## config.mk

```make
export PLATFORM = ihp-sg13g2
export DESIGN_NAME = apu_pulse_array
export DESIGN_NICKNAME = d
export VERILOG_FILES = /design/src/rtl/apu_pkg.sv /design/src/rtl/apu_pulse_ch.sv /design/src/rtl/apu_pulse_array.sv
export SDC_FILE = /design/constraint.sdc
export NUM_CORES = 1
export LEC_CHECK = 0
export ABC_AREA = 1
export BUFFER_PORTS_ARGS = -buffer_cell sg13g2_buf_2
export CAP_MARGIN = 20
export CORE_MARGIN = 25
export CORE_UTILIZATION = 60
export CTS_CLUSTER_SIZE = 8
export DETAILED_ROUTE_END_ITERATION = 10
export PLACE_DENSITY = 0.86
export REMOVE_ABC_BUFFERS = 1
export SETUP_SLACK_MARGIN = 0.05
export SLEW_MARGIN = 40
export SYNTH_ARGS = -nofsm -noshare
export SYNTH_HDL_FRONTEND = slang
export SYNTH_SLANG_ARGS = --single-unit
```

## constraint.sdc

```tcl
create_clock -name clk -period 4.8 [get_ports clk]
set_input_delay 0 -clock clk [delete_from_list [all_inputs] [get_ports clk]]
set_output_delay 0 -clock clk [all_outputs]
set_load 0.05 [all_outputs]
```

## src/rtl/apu_pkg.sv

```systemverilog
// Shared constants for the APU pulse channels.
//   LEN_TABLE  : length-counter load values, indexed by reg3[7:3]
//   DUTY_TABLE : 8-step duty waveforms, bit n = output level at sequencer step n
//   REG_*      : register offsets within one channel's 4-register window
package apu_pkg;

  localparam logic [1:0] REG_CTRL  = 2'd0;
  localparam logic [1:0] REG_SWEEP = 2'd1;
  localparam logic [1:0] REG_LO    = 2'd2;
  localparam logic [1:0] REG_HI    = 2'd3;

  localparam logic [7:0] LEN_TABLE [32] = '{
    8'd10,  8'd254, 8'd20,  8'd2,  8'd40,  8'd4,  8'd80,  8'd6,
    8'd160, 8'd8,   8'd60,  8'd10, 8'd14,  8'd12, 8'd26,  8'd14,
    8'd12,  8'd16,  8'd24,  8'd18, 8'd48,  8'd20, 8'd96,  8'd22,
    8'd192, 8'd24,  8'd72,  8'd26, 8'd16,  8'd28, 8'd32,  8'd30
  };

  localparam logic [7:0] DUTY_TABLE [4] = '{
    8'b0000_0001, 8'b0000_0011, 8'b0000_1111, 8'b1111_1100
  };

endpackage

```

## src/rtl/apu_pulse_ch.sv

```systemverilog
// One NES-style pulse channel: register file, timer, duty sequencer,
// envelope, sweep and length counter.
// Ports:
//   clk, reset           system clock, synchronous active-high reset
//   apu_tick             timer clock enable
//   qframe, hframe       frame-sequencer strobes
//   we, reg_sel, wdata   register write (we already qualified for this channel)
//   en                   channel enable; 0 clears and holds the length counter
//   level                gated output level (combinational, registered by the top)
//   active               length counter nonzero
module apu_pulse_ch
  import apu_pkg::*;
#(
  parameter int TW       = 11,
  parameter bit NEG_ONES = 1'b0
) (
  input  logic       clk,
  input  logic       reset,
  input  logic       apu_tick,
  input  logic       qframe,
  input  logic       hframe,
  input  logic       we,
  input  logic [1:0] reg_sel,
  input  logic [7:0] wdata,
  input  logic       en,
  output logic [3:0] level,
  output logic       active
);

  logic [1:0]    duty;
  logic          halt;
  logic          const_vol;
  logic [3:0]    env_p;
  logic          sw_en;
  logic [2:0]    sw_p;
  logic          sw_neg;
  logic [2:0]    sw_shift;
  logic [TW-1:0] period;
  logic [TW-1:0] cnt;
  logic [2:0]    step;
  logic          env_start;
  logic [3:0]    env_div;
  logic [3:0]    decay;
  logic          sw_reload;
  logic [2:0]    sw_div;
  logic [7:0]    len;

  // Sweep target; the add path keeps a carry bit so overflow can mute.
  logic [TW-1:0] delta;
  logic [TW:0]   sum_add;
  logic [TW-1:0] target;
  logic          mute;

  assign delta   = period >> sw_shift;
  assign sum_add = {1'b0, period} + {1'b0, delta};
  assign target  = sw_neg ? (period - delta - TW'(NEG_ONES)) : sum_add[TW-1:0];
  assign mute    = (period < TW'(8)) | (~sw_neg & sum_add[TW]);

  // Period as written by the CPU; bits above 10 are always zero.
  logic [15:0]   p_wide;
  logic [TW-1:0] next_period;

  always_comb begin
    p_wide = 16'(period);
    if (reg_sel == REG_LO) begin
      p_wide[7:0] = wdata;
    end else begin
      p_wide[10:8]  = wdata[2:0];
      p_wide[15:11] = '0;
    end
    next_period = p_wide[TW-1:0];
  end

  always_ff @(posedge clk) begin
    if (reset) begin
      duty      <= '0;
      halt      <= 1'b0;
      const_vol <= 1'b0;
      env_p     <= '0;
      sw_en     <= 1'b0;
      sw_p      <= '0;
      sw_neg    <= 1'b0;
      sw_shift  <= '0;
      period    <= '0;
      cnt       <= '0;
      step      <= '0;
      env_start <= 1'b0;
      env_div   <= '0;
      decay     <= '0;
      sw_reload <= 1'b0;
      sw_div    <= '0;
      len       <= '0;
    end else begin
      if (apu_tick) begin
        if (cnt == '0) begin
          cnt  <= period;
          step <= step - 3'd1;
        end else begin
          cnt <= cnt - TW'(1);
        end
      end

      if (qframe) begin
        if (env_start) begin
          env_start <= 1'b0;
          decay     <= 4'd15;
          env_div   <= env_p;
        end else if (env_div == 4'd0) begin
          env_div <= env_p;
          if (decay != 4'd0) decay <= decay - 4'd1;
          else if (halt)     decay <= 4'd15;
        end else begin
          env_div <= env_div - 4'd1;
        end
      end

      if (hframe) begin
        if (sw_div == 3'd0 && sw_en && sw_shift != 3'd0 && !mute) period <= target;
        if (sw_div == 3'd0 || sw_reload) begin
          sw_div    <= sw_p;
          sw_reload <= 1'b0;
        end else begin
          sw_div <= sw_div - 3'd1;
        end
        if (!halt && len != 8'd0) len <= len - 8'd1;
      end

      // NOTE: with non-blocking assignments the last one in the block wins,
      // so placing CPU writes (and the enable clear) after the tick/strobe
      // updates gives them priority without extra gating.
      if (we) begin
        case (reg_sel)
          REG_CTRL:  {duty, halt, const_vol, env_p} <= wdata;
          REG_SWEEP: begin
            {sw_en, sw_p, sw_neg, sw_shift} <= wdata;
            sw_reload <= 1'b1;
          end
          REG_LO:    period <= next_period;
          default: begin
            period    <= next_period;
            step      <= 3'd0;
            env_start <= 1'b1;
            if (en) len <= LEN_TABLE[wdata[7:3]];
          end
        endcase
      end

      if (!en) len <= 8'd0;
    end
  end

  logic gate;
  assign gate   = (len != 8'd0) & ~mute & DUTY_TABLE[duty][step];
  assign level  = gate ? (const_vol ? env_p : decay) : 4'd0;
  assign active = (len != 8'd0);

endmodule

```

## src/rtl/apu_pulse_array.sv

```systemverilog
// Array of CH pulse channels sharing one clock and frame strobes.
// Ports:
//   clk, reset        system clock, synchronous active-high reset
//   apu_tick          timer clock enable
//   qframe, hframe    quarter/half-frame strobes
//   we, addr, wdata   register write; addr = {channel, reg[1:0]}
//   en                per-channel enable
//   act               per-channel length-active flag (registered)
//   vol               per-channel level, channel i at [4i+3:4i] (registered)
//   mix               sum of all channel levels (registered)
module apu_pulse_array
  import apu_pkg::*;
#(
  parameter int            CH       = 2,
  parameter int            TW       = 11,
  parameter logic [CH-1:0] NEG_ONES = 2'b01,
  localparam int           AW       = $clog2(CH) + 2,
  localparam int           MW       = 4 + $clog2(CH + 1)
) (
  input  logic            clk,
  input  logic            reset,
  input  logic            apu_tick,
  input  logic            qframe,
  input  logic            hframe,
  input  logic            we,
  input  logic [AW-1:0]   addr,
  input  logic [7:0]      wdata,
  input  logic [CH-1:0]   en,
  output logic [CH-1:0]   act,
  output logic [4*CH-1:0] vol,
  output logic [MW-1:0]   mix
);

  logic [3:0]    level [CH];
  logic [CH-1:0] active;

  for (genvar i = 0; i < CH; i++) begin : g_ch
    logic ch_we;
    assign ch_we = we && ((addr >> 2) == AW'(i));

    apu_pulse_ch #(
      .TW       (TW),
      .NEG_ONES (NEG_ONES[i])
    ) u_ch (
      .clk      (clk),
      .reset    (reset),
      .apu_tick (apu_tick),
      .qframe   (qframe),
      .hframe   (hframe),
      .we       (ch_we),
      .reg_sel  (addr[1:0]),
      .wdata    (wdata),
      .en       (en[i]),
      .level    (level[i]),
      .active   (active[i])
    );
  end

  logic [4*CH-1:0] vol_next;
  logic [MW-1:0]   mix_next;

  always_comb begin
    vol_next = '0;
    mix_next = '0;
    for (int i = 0; i < CH; i++) begin
      vol_next[4*i +: 4] = level[i];
      mix_next           = mix_next + MW'(level[i]);
    end
  end

  always_ff @(posedge clk) begin
    if (reset) begin
      vol <= '0;
      mix <= '0;
      act <= '0;
    end else begin
      vol <= vol_next;
      mix <= mix_next;
      act <= active;
    end
  end

endmodule

```

After elaboration in Yosys (flattened, before gate mapping)
Memories as Yosys holds them, arrays and structs flattened.
Index checks and enable logic that the tools add are counted.

cells by class
  add/sub/neg operators = 18
  $lt $le $gt $ge = 7
  eq/ne operators = 6
  shift-type cells = 2
  mux-type cells = 74
  bitwise operators = 17
  reductions and logical operators = 44

operators with widths
  operator                                             number
  2-to-1 mux 11 bit                                    12
  2-to-1 mux 8 bit                                     15
  2-to-1 mux 4 bit                                     16
  2-to-1 mux 3 bit                                     11
  subtractor 11 x 1 -> 11 bit, second input constant   3
  binary-select mux 8 bit (select 2 bit)               2
  adder 11 x 11 -> 12 bit                              2
  zero test 11 bit                                     2
  < comparator 11 x 4 -> 1 bit, second input constant  2
  >> shifter 11 x 3 -> 11 bit                          2
  subtractor 11 bit                                    2
  2-to-1 mux 1 bit                                     16
  nonzero test 8 bit                                   2
  subtractor 4 x 1 -> 4 bit, second input constant     4
  subtractor 8 x 1 -> 8 bit, second input constant     2
  nonzero test 3 bit                                   4
  subtractor 3 x 1 -> 3 bit, second input constant     4
  logical AND 1 bit                                    10
  zero test 3 bit                                      3
  zero test 4 bit                                      2
  < comparator 3 x 4 -> 1 bit, second input constant   2
  AND reduction 2 bit                                  4
  nonzero test 4 bit                                   2
  bitwise AND 1 bit                                    6
  other kinds (19)                                     38

storage, ports and cells
  flip-flop bits (word level) = 140
  bits in read-only memories = 256
  input port bits = 19
  output and inout bits = 16
  logic and storage cells = 208
  memories kept = 1

memory list
  memory            words  width  read ports  clocked after Yosys merged registers in  write ports  RTL line             RTL
  (name not given)  32     8      1           0                                        0            apu_pulse_ch.sv:143  if (en) len <= LEN_TABLE[wdata[7:3]];

Longest topological paths before layout
Gate-level depths: netlist of run 1.

  word-level depth = 10
  gate-level depth with buffers = 29
  gate-level depth less buffers = 28

Cells and area by module
From an unflattened synthesis of run 1, not the netlist that was laid out.

unflattened totals
  cell total of the unflattened synthesis = 1381
  area total of the unflattened synthesis = 17553.9 µm²

modules (own cells, without submodules)
  module                       instances  cells each  area each (µm²)  seq. area each (µm²)
  apu_pulse_ch (g_ch[1].u_ch)  1          672         8259.0           3037.3
  apu_pulse_ch (g_ch[0].u_ch)  1          654         8197.3           3037.3
  apu_pulse_array              1          55          1097.7           734.8

Least setup slack after synthesis of run 1
OpenSTA, ideal clock, no wires.

  path kind = reg2reg
  from = reg g_ch[1].u_ch.period[9]
  to = reg mix[4]
  setup time = 0.118 ns
  data arrival time = 1.922 ns
  required time = 4.682 ns
  path slack = 2.761 ns
  stages on the path, launching flop included = 28
  path buffers = 1
  clock period less this slack = 2.039 ns
  cell sequence = dfrbpq_1 -> buf_16 -> nand2_2 -> and2_1 -> o21ai_1 -> nand2b_1 -> nand3_1 -> nand2_2 -> nor2_2 -> nand2_2 -> nand2_2 -> nand2_2 -> nand2_2 -> nand2_2 -> nand2_2 -> nand2_2 -> nand2_2 -> nand2_2 -> nand2_2 -> nand2_2 -> nand3_1 -> nor2b_2 -> xor2_1 -> nor2b_2 -> nor2b_2 -> nor2b_2 -> nor2b_2 -> nor2b_2

between the ends
  word-level cells in the longest chain between the ends = 9
  elaborated cells on any way between the ends = 10
  classes of those cells = add/sub (2); order compare (1); shift (1); mux (1); bitwise (5)

ends and longest elaborated chain
  item                                 RTL line               RTL
  from (decl)                          apu_pulse_ch.sv:38     logic [TW-1:0] period;
  from (signal assigned)               apu_pulse_ch.sv:118    if (sw_div == 3'd0 && sw_en && sw_shift != 3'd0 && !mute) period <= target;
  from (signal assigned)               apu_pulse_ch.sv:138    REG_LO: period <= next_period;
  from (signal assigned)               apu_pulse_ch.sv:140    period <= next_period;
  >> shifter 11 x 3 -> 11 bit          apu_pulse_ch.sv:54     assign delta = period >> sw_shift;
  adder 11 x 11 -> 12 bit              apu_pulse_ch.sv:55     assign sum_add = {1'b0, period} + {1'b0, delta};
  bitwise AND 1 bit                    apu_pulse_ch.sv:57     assign mute = (period < TW'(8)) | (~sw_neg & sum_add[TW]);
  OR 1 bit (*)                         apu_pulse_ch.sv:57
  inverter 1 bit (*)                   apu_pulse_ch.sv:153    assign gate = (len != 8'd0) & ~mute & DUTY_TABLE[duty][step];
  bitwise AND 1 bit (*) (2 in series)  apu_pulse_ch.sv:153
  2-to-1 mux 4 bit (*)                 apu_pulse_ch.sv:154    assign level = gate ? (const_vol ? env_p : decay) : 4'd0;
  adder 4 x 4 -> 5 bit (*)             apu_pulse_array.sv:67  mix_next = mix_next + MW'(level[i]);
  to (signal assigned)                 apu_pulse_array.sv:78  mix <= mix_next;
  to (decl)                            apu_pulse_array.sv:31  output logic [MW-1:0] mix

Every way passes the cells marked *; elsewhere a longest branch is shown, timed or not.
A chain may end at the register's enable or synchronous reset.

Final worst setup path of run 1
  from = reg g_ch[1].u_ch.sw_shift[0]
  to = reg g_ch[1].u_ch.period[9]

between the ends
  word-level cells in the longest chain between the ends = 10
  elaborated cells on any way between the ends = 14
  classes of those cells = add/sub (2); shift (1); mux (5); bitwise (2); reduce/logical (4)

ends and longest elaborated chain
  item                         RTL line             RTL
  from (decl)                  apu_pulse_ch.sv:37   logic [2:0] sw_shift;
  from (signal assigned)       apu_pulse_ch.sv:135  {sw_en, sw_p, sw_neg, sw_shift} <= wdata;
  >> shifter 11 x 3 -> 11 bit  apu_pulse_ch.sv:54
  adder 11 x 11 -> 12 bit      apu_pulse_ch.sv:55
  bitwise AND 1 bit            apu_pulse_ch.sv:57
  OR 1 bit                     apu_pulse_ch.sv:57
  zero test 1 bit              apu_pulse_ch.sv:118
  logical AND 1 bit            apu_pulse_ch.sv:118
  2-to-1 mux 11 bit (*)        apu_pulse_ch.sv:118
  2-to-1 mux 11 bit (*)        apu_pulse_ch.sv:117  if (hframe) begin
  2-to-1 mux 11 bit            apu_pulse_ch.sv:132  case (reg_sel)
  2-to-1 mux 11 bit (*)        apu_pulse_ch.sv:131  if (we) begin

Marks and branches as above.

==> results of run 1 <==
-- layer usage --
layer	part of all wire (%)	routed length (um)	up-vias	track usage (%)
Metal5	0.053	19	-	0
Metal4	6.7	2430	5	0.376
Metal3	42	14900	427	14.7
Metal2	52	18600	4321	26.2
Metal1	-	-	4746	-
-- Yosys cell counts (2+ instances only) --
library cell	count	share of area, %
nor2b_2	9	0.67
a221oi_1	17	1.4
inv_1	134	4.3
nand2b_1	24	1.3
nor3_1	29	1.5
buf_16	3	0.79
dfrbpq_1	139	40
nor2_2	5	0.32
buf_4	15	1.3
nor2b_1	9	0.48
nand3_1	83	4.4
xor2_1	12	1.0
xnor2_1	19	1.6
inv_8	2	0.21
and2_1	14	0.74
a22oi_1	20	1.3
buf_2	5	0.26
a21oi_2	3	0.25
inv_2	4	0.17
a21oi_1	171	9.1
a21o_1	8	0.59
nand2_2	38	2.4
nor2_1	105	4.5
nand2_1	216	9.2
nand3b_1	6	0.45
nand4_1	6	0.38
buf_8	12	1.7
buf_1	46	2.0
nor4_1	7	0.45
o21ai_1	136	7.2
and3_1	3	0.22
-- state kept, by name, summed over array words and instances (netlist names), 6 cells and up --
name and count:
g_ch.u_ch.env_p 8, g_ch.u_ch.cnt 22, g_ch.u_ch.sw_shift 6, g_ch.u_ch.len 16
g_ch.u_ch.sw_p 6, g_ch.u_ch.decay 8, vol 8, g_ch.u_ch.step 6
g_ch.u_ch.period 22, g_ch.u_ch.sw_div 6, g_ch.u_ch.env_div 8
-- power by group through the flow --
stage          Clock (mW)  Combinational [mW]  Sequential (mW)
2_1_floorplan           0               0.419             1.82
3_3_place_gp            0               0.562             1.82
3_5_place_dp            0               0.581             1.83
4_1_cts              1.43               0.605             1.82
5_1_grt              1.49               0.689             1.83
6_report             1.43               0.618             1.82
-- per-stage QoR --
step	util, %	setup slack (ps)	std cells	hold slack [ps]	instance area (um^2)
2_1_floorplan	-	2540	1362	52.7	17100
3_3_place_gp	63.7	2250	1456	165	17800
3_5_place_dp	63.7	2080	1456	164	17800
4_1_cts	70.4	2050	1536	22.5	19700
5_1_grt	70.4	1730	1536	50.8	19700
6_report	70.4	1960	1536	35.3	19700
-- cells in the final DEF (no fill, tap or decap), types with 2 or more instances in the layout --
cell / count
nor4_1: 7
a221oi_1: 17
xnor2_1: 19
and3_1: 3
nor2_2: 5
o21ai_1: 136
nor2b_1: 9
nand2_1: 216
inv_2: 4
nand2b_1: 24
and2_1: 14
dfrbpq_1: 139
nand4_1: 6
nand2_2: 38
a22oi_1: 20
buf_16: 16
inv_1: 145
a21o_1: 8
nor2b_2: 9
nand3b_1: 6
xor2_1: 12
nand3_1: 83
dlygate4sd3_1: 20
buf_2: 33
a21oi_1: 171
buf_8: 33
nor2_1: 105
a21oi_2: 3
nor3_1: 29
inv_8: 2
buf_1: 61
tiehi: 139
-- cell families after synthesis --
family | after synthesis | share of synthesized area (%)
AO/OA/AOI/OAI | 355 | 19.8
other | 2 | 0.0848
buffers and inverters | 222 | 10.6
XOR/XNOR | 31 | 2.63
AND/OR/NAND/NOR | 556 | 27.0
flip-flops | 139 | 39.8
-- area by class of cell --
cell class              instances  area, um^2  area share (%)
clock inverters                11        59.9           0.303
flip-flops and latches        139        6810            34.5
tie cells                     140        1020            5.15
clock buffers                  49        1500            7.62
multi-input cells             942        8480            42.9
inverters                     141         806            4.08
repair buffers                114        1070            5.41
-- worst register-to-register path: cells and delay by family, from the launching register on --
| family | cells | stage delay [ps] |
|---|---|---|
| buffers and inverters | 4 | 640 |
| AO/OA/AOI/OAI | 4 | 360 |
| flip-flops | 1 | 230 |
| AND/OR/NAND/NOR | 20 | 1520 |
-- worst min-delay path by stage --
stage                from                   end  slack (ps)  depth (start not counted)
global placement    reset                vol[1]         170                          2
global route           we  g_ch[0].u_ch.duty[1]          50                          4
floorplan           reset   g_ch[0].u_ch.cnt[0]          50                          1
detailed placement  reset                vol[1]         160                          2
finish                 we   g_ch[1].u_ch.len[5]          40                          5
CTS                    we   g_ch[1].u_ch.len[5]          20                          5
-- what timing repair did --
| item | in CTS | in global routing |
|---|---|---|
| gates resized for setup | 0 | 0 |
| hold endpoints to repair | 72 | 0 |
| hold buffers | 20 | 0 |
==> results.json, run 1 <==
{
  "max-slew-margin-rel_pct": 80.4,
  "fp.coreArea_um2": 28000,
  "critPathBufInv": 4,
  "track_usage_pct": 9.98,
  "violations": "max-fanout violations",
  "path_class": "reg2reg",
  "p_int_mw": 2.96,
  "cts.sinks": 139,
  "vias_per_cell": 6.18,
  "ir_drop_uv": 4040,
  "htree_levels": 5,
  "chipWidth_um": 219,
  "p_switching_mw": 0.902,
  "skew_ps": 13.5,
  "critical_path_required_ps": 5040,
  "num-fill-cells": 1363,
  "drv_fanout": 1,
  "io_buffers": 33,
  "fin_crit_sh_pct": 59.3,
  "antenna_found_initial": 0,
  "cts_buffers": 49,
  "cp-startpoint": "g_ch[1].u_ch.sw_shift[0]",
  "n_antenna_cell": 0,
  "cpPeakStageDelay_ps": 270,
  "grt_pass1_vias": 9006,
  "critical-path-slowest-cell": "nor2b_1",
  "cp.arrival_ps": 3090,
  "route.detailed.drc": 0,
  "pwr-share-seq_pct": 47.0,
  "cts_tree": "built",
  "synth-seq-cells": 139,
  "cp.depth": 28,
  "syn_area_um2": 17100,
  "postCtsSetupRepairBufs": 0,
  "worst_pin_slew_ps": 492,
  "routedWlPerCell_um": 23.4,
  "ys.flop_type": "dfrbpq_1",
  "setup.worst_path.end": "g_ch[1].u_ch.period[9]",
  "clockPowerShare_pct": 37.0,
  "path_delay_family": "simple AND/OR/NAND/NOR gates",
  "ff2ff_setup_slack_ps": 1960,
  "switching_share_pct": 23.3,
  "total_power_mw": 3.87,
  "drt_iter0_markers": 777,
  "final_hold_viol_count": 0,
  "cp_common_cell": "nand2_2",
  "drt-total-wl_um": 36000,
  "r2r-start": "g_ch[1].u_ch.sw_shift[0]",
  "worst_hold_path_type": "in2reg",
  "routabilityCongestion": 0.516,
  "syn_to_final_growth_pct": 15.3,
  "antenna_left": 0,
  "nNetsFinal": 1546,
  "synth.distinct_cells": 36,
  "period_needed_ps": 2840,
  "setup_tns_ps": 0,
  "gr-total-overflow": 0,
  "rsz0062_at_grt": "no",
  "clkLatencyLatePin_ps": 380,
  "finalMaxSlewViolations": 0,
  "first_pass_iters": 5,
  "pin_count": 35,
  "cts-root-buf": "buf_8",
  "synth.avg_cell_area_um2": 13.1,
  "dieArea_um2": 47900,
  "clock_path_buffers": 3,
  "yosys_warnings": 1,
  "clk_pin_slew_ps": 30,
  "cellPowerDensity_nw_per_um2": 196,
  "grt_max_degree": 17,
  "die_y_um": 219,
  "reg2reg_depth": 28,
  "drive_gt1_share_pct": 9.44,
  "setup_viol": 0,
  "vias": 9499,
  "drv_cap": 0,
  "row_count": 44,
  "dp_hpwl_um": 26500,
  "grt_pass1_wl_um": 57100,
  "tap_cells": 0,
  "p_leak_nw": 633,
  "timing.rr.end": "g_ch[1].u_ch.period[9]",
  "outcome": "finished, violations left",
  "start_util_pct": 61.1,
  "start_kind": "register",
  "end_kind": "register",
  "ys_seq_area_share_pct": 39.8,
  "crit_fanout": 8,
  "synthCells": 1305,
  "fmax_ghz": 0.352,
  "pwr-share-comb_pct": 16.0
}
Power figures use the tool's default switching activity.
==> run 2: changes to the inputs <==
--- a/config.mk
+++ b/config.mk
@@ -9,7 +9,7 @@
 export BUFFER_PORTS_ARGS = -buffer_cell sg13g2_buf_2
 export CAP_MARGIN = 20
 export CORE_MARGIN = 25
-export CORE_UTILIZATION = 60
+export CORE_UTILIZATION = 57
 export CTS_CLUSTER_SIZE = 8
 export DETAILED_ROUTE_END_ITERATION = 10
 export PLACE_DENSITY = 0.86
==> constraint.sdc (replaced) <==
create_clock -name clk -period 2.6 [get_ports clk]
set_input_delay 0 -clock clk [delete_from_list [all_inputs] [get_ports clk]]
set_output_delay 0 -clock clk [all_outputs]
set_load 0.05 [all_outputs]
==> results.json, run 2 (same netlist as run 1, synthesis figures left out) <==
{
  "cts_buffers": 49,
  "min-delay-start": "we",
  "skew_ps": 9.07,
  "cp.arrival_ps": 2640,
  "grt_pass1_vias": 8774,
  "dp_slack_ps": 87.9,
  "final_cell_mix": "211 x nand2_1, 168 x a21oi_1, 144 x inv_1",
  "antenna_found_initial": 0,
  "row_count": 45,
  "route.detailed.drc": 0,
  "setup_viol": 0,
  "dieArea_um2": 49900,
  "final_cells": 1548,
  "r2r-start": "g_ch[1].u_ch.sw_shift[0]",
  "multi_input_area_um2": 8520,
  "path_class": "reg2reg",
  "cp_common_cell": "nand2_2",
  "total_power_mw": 7.14,
  "antenna_left": 0,
  "end_kind": "register",
  "tap_cells": 0,
  "whs_ps": 91.9,
  "critPathBufInv": 2,
  "fmax_ghz": 0.417,
  "fp.coreArea_um2": 29400,
  "cts.sinks": 139,
  "cellPowerDensity_nw_per_um2": 358,
  "worst_hold_path_type": "in2reg",
  "chipWidth_um": 223,
  "finalMaxSlewViolations": 0,
  "cpPeakStageDelay_ps": 210,
  "clkLatencyLatePin_ps": 370,
  "place_inst": 1460,
  "vias": 9397,
  "ff_latch_area_um2": 6820,
  "period_needed_ps": 2400,
  "clock_path_buffers": 3,
  "io_buffers": 33,
  "die_y_um": 223,
  "first_pass_iters": 4,
  "drt-total-wl_um": 35500,
  "dp_hpwl_um": 26800,
  "outcome": "finished, violations left",
  "rsz0062_at_grt": "no",
  "fin_ws_ps": 202,
  "dpl_cell_area_um2": 17900,
  "routabilityCongestion": 0.523,
  "cp-startpoint": "g_ch[1].u_ch.sw_shift[0]",
  "top_regs": "g_ch.u_ch.cnt x22, g_ch.u_ch.period x22, g_ch.u_ch.len x16",
  "critical_path_required_ps": 2850,
  "pin_count": 35,
  "track_usage_pct": 9.16,
  "nNetsFinal": 1558,
  "n_antenna_cell": 0,
  "start_util_pct": 58.2,
  "p_leak_nw": 709,
  "final_common_cell": "nand2_1",
  "drive_gt1_share_pct": 11.0,
  "fin_crit_sh_pct": 92.2,
  "cts-root-buf": "buf_8",
  "vias_per_cell": 6.07,
  "grt_max_degree": 17,
  "num-fill-cells": 1445,
  "htree_levels": 5,
  "ff2ff_setup_slack_ps": 200,
  "setup_tns_ps": 0,
  "drv_fanout": 1,
  "gr-total-overflow": 0,
  "final_hold_viol_count": 0,
  "syn_to_final_growth_pct": 16.4,
  "worst_pin_slew_ps": 469,
  "drv_cap": 0,
  "finalCoreUtilization_pct": 67.8,
  "max-slew-margin-rel_pct": 81.3,
  "clk_pin_slew_ps": 30,
  "violations": "max-fanout violations",
  "crit_fanout": 8,
  "critical-path-slowest-cell": "dfrbpq_2",
  "cts_tree": "built",
  "start_kind": "register",
  "routedWlPerCell_um": 23.0,
  "path_delay_family": "simple AND/OR/NAND/NOR gates",
  "grt_pass1_wl_um": 55500,
  "drt_iter0_markers": 689,
  "ir_drop_uv": 10200,
  "fin_area_um2": 19900
}
==> run 2: cell count changes in the layout (fill, tap and decap cells not counted), moves of 3 or more <==
cell      delta
buf_2        +4
a21oi_1      -3
buf_1        +4
a21oi_2      +3
dfrbpq_1     -5
nand2_2      +5
buf_4        +4
nand2_1      -5
dfrbpq_2     +5
==> run 2: metal layers <==
metal,vias up,track usage (%),wire length [um]
Metal2,4197,23.1,17700
Metal3,425,14.4,15300
Metal4,6,0.0430,2500
Metal5,-,0,46
Metal1,4769,-,-
==> run 2: worst register-to-register path, delay by kind of cell, from the launching register on <==
family                    cells  stage delay [ps]
and+or+nand+nor              25             1700
DFF                           1              210
xor gates and xnor gates      1              160
buffers and inverters         2              200
==> run 2: cell type report <==
type	count	area share [%]
tie	140	5.10
clock buffer	49	7.55
sequential	139	34.2
timing repair buffer	126	6.05
inverter	141	4.05
multi-input combinational	942	42.7
clock inverter	11	0.300
==> run 2: repair_timing <==
item	in CTS	in global routing
setup buffers	0	10
hold buffers	18	0
endpoints found under the setup margin	0	25
endpoints found under the hold margin	74	0
resized for setup	0	29
==> run 2: report_power, final <==
part | switching, mW | internal [mW]
Clock | 0.794 | 1.83
Sequential | 0.125 | 3.23
Combinational | 0.742 | 0.409
Total | 1.66 | 5.48
==> run 2: worst paths after layout <==
path,depth (start not counted),to
min reg2reg,2,g_ch[0].u_ch.sw_p[1]
max,28,mix[3]
min,5,g_ch[1].u_ch.len[5]
max reg2reg,28,mix[3]
==> run 3: changes to the inputs <==
--- a/config.mk
+++ b/config.mk
@@ -12,6 +12,7 @@
 export CORE_UTILIZATION = 57
 export CTS_CLUSTER_SIZE = 8
 export DETAILED_ROUTE_END_ITERATION = 10
+export MAX_ROUTING_LAYER = Metal4
 export PLACE_DENSITY = 0.86
 export REMOVE_ABC_BUFFERS = 1
 export SETUP_SLACK_MARGIN = 0.05
==> results.json, run 3 (same netlist as run 1, synthesis figures left out) <==
{
  "grt_pass1_wl_um": 55700,
  "routabilityCongestion": 0.649,
  "worst_pin_slew_ps": 442,
  "p_switching_mw": 1.66,
  "drt_iter0_markers": 723,
  "vias": 9395,
  "start_util_pct": 58.2,
  "start_kind": "register",
  "grt_max_degree": 17,
  "io_buffers": 33,
  "period_needed_ps": 2400,
  "fmax_ghz": 0.417,
  "worst_hold_path_type": "in2reg",
  "drv_fanout": 1,
  "dp_slack_ps": 87.9,
  "routedWlPerCell_um": 23.0,
  "min-delay-start": "we",
  "r2r-start": "g_ch[1].u_ch.sw_shift[0]",
  "route.detailed.drc": 0,
  "critical_path_required_ps": 2850,
  "path_class": "reg2reg",
  "htree_levels": 5,
  "gr-total-overflow": 0,
  "die_y_um": 223,
  "cp.arrival_ps": 2650,
  "setup_tns_ps": 0,
  "ff2ff_setup_slack_ps": 200,
  "pin_count": 35,
  "clk_pin_slew_ps": 30,
  "busiest_layer": "Metal2",
  "vias_per_cell": 6.07,
  "cts.sinks": 139,
  "rsz0062_at_grt": "no",
  "metal2Wirelength_um": 18100,
  "setup_viol": 0,
  "fin_ws_ps": 204,
  "top_regs": "g_ch.u_ch.cnt x22, g_ch.u_ch.period x22, g_ch.u_ch.len x16",
  "max-slew-margin-rel_pct": 82.4,
  "critical-path-slowest-cell": "dfrbpq_2",
  "clkLatencyLatePin_ps": 370,
  "grt_use_metal3_pct": 14.4,
  "drive_gt1_share_pct": 11.0,
  "reg2reg_depth": 28,
  "tap_cells": 0,
  "critPathBufInv": 2,
  "timing.rr.end": "mix[3]",
  "row_count": 45,
  "p_leak_nw": 709,
  "num-fill-cells": 1445,
  "dr_wl_metal4_um": 2210,
  "chipWidth_um": 223,
  "cellPowerDensity_nw_per_um2": 358,
  "end_kind": "register",
  "final_hold_viol_count": 0,
  "path_delay_family": "simple AND/OR/NAND/NOR gates",
  "pwr-share-comb_pct": 16.1,
  "fp.coreArea_um2": 29400,
  "dieArea_um2": 49900,
  "clock_path_buffers": 3,
  "cts_tree": "built",
  "grt_use_metal2_pct": 23.1,
  "cp_common_cell": "nand2_2",
  "antenna_left": 0,
  "finalMaxSlewViolations": 0,
  "p_int_mw": 5.48,
  "first_pass_iters": 5,
  "cts-root-buf": "buf_8",
  "syn_to_final_growth_pct": 16.4,
  "cpPeakStageDelay_ps": 210,
  "switching_share_pct": 23.2,
  "skew_ps": 11.2,
  "final_cell_mix": "211 x nand2_1, 168 x a21oi_1, 144 x inv_1",
  "clockPowerShare_pct": 36.8,
  "cts_buffers": 49,
  "pwr-share-seq_pct": 47.1,
  "nNetsFinal": 1558,
  "ir_drop_uv": 10300,
  "n_antenna_cell": 0,
  "min_to": "g_ch[1].u_ch.len[5]",
  "violations": "max-fanout violations",
  "outcome": "finished, violations left",
  "drv_cap": 0,
  "track_usage_pct": 12.7,
  "final_common_cell": "nand2_1",
  "route.metal3.wl_um": 15300,
  "dp_hpwl_um": 26800,
  "crit_fanout": 8,
  "grt_pass1_vias": 8823,
  "antenna_found_initial": 0,
  "grtUsagemetal4_pct": 0.0258,
  "drt-total-wl_um": 35600,
  "fin_crit_sh_pct": 92.2,
  "hold_depth": 5
}
run 3: per-stage QoR:
stage	cell area (um^2)	hold WS [ps]	power (mW)	utilization [%]	std cells
final	19900	90.9	7.13	67.8	1548
after global placement	17900	213	4.42	60.8	1460
after floorplan	17100	52.7	4.14	-	1362
after CTS	19700	57.0	7.10	67.2	1538
after global routing	19900	75.2	7.40	67.8	1548
after detailed placement	17900	224	4.46	60.8	1460
run 3: worst max path at each step:
stage / startpoint / depth (start not counted) / end
final: g_ch[1].u_ch.sw_shift[0] / 28 / mix[3]
after global routing: g_ch[0].u_ch.sw_shift[0] / 24 / mix[4]
after CTS: g_ch[1].u_ch.sw_shift[0] / 27 / g_ch[1].u_ch.period[1]
after detailed placement: g_ch[0].u_ch.sw_shift[0] / 22 / mix[4]
after global placement: g_ch[0].u_ch.sw_shift[0] / 22 / mix[4]
after floorplan: g_ch[0].u_ch.sw_shift[0] / 22 / g_ch[0].u_ch.period[10]
run 3: timing repair:
item,in CTS,in global routing
resized for setup,0,29
endpoints found under the setup margin,0,25
setup buffers,0,10
hold buffers,18,0
endpoints found under the hold margin,74,0
run 3: worst register-to-register path, delay by kind of cell (launching register included):
family / cells / stage delay (ps)
buffers and inverters: 2 / 200
AND/OR/NAND/NOR: 25 / 1700
flip-flops: 1 / 210
XOR/XNOR: 1 / 160
run 3: layout make-up:
type	instances	area, um^2	share of cell area (%)
multi-input combinational	942	8520	42.7
sequential	139	6820	34.2
clock buffer	49	1500	7.55
timing repair buffer	126	1210	6.05
tie	140	1020	5.10
inverter	141	807	4.05
clock inverter	11	59.9	0.300
run 3: power groups by stage:
stage               sequential [mW]  combinational [mW]  clock [mW]
floorplan                      3.37               0.773           0
global placement               3.37                1.05           0
detailed placement             3.38                1.09           0
CTS                            3.36                1.12        2.63
global route                   3.37                1.29        2.74
finish                         3.36                1.15        2.63
run 3: layer usage:
metal	part of all wire, %	vias up
Metal1	-	4774
Metal3	43	404
Metal4	6.2	0
Metal5	0	-
Metal2	51	4217
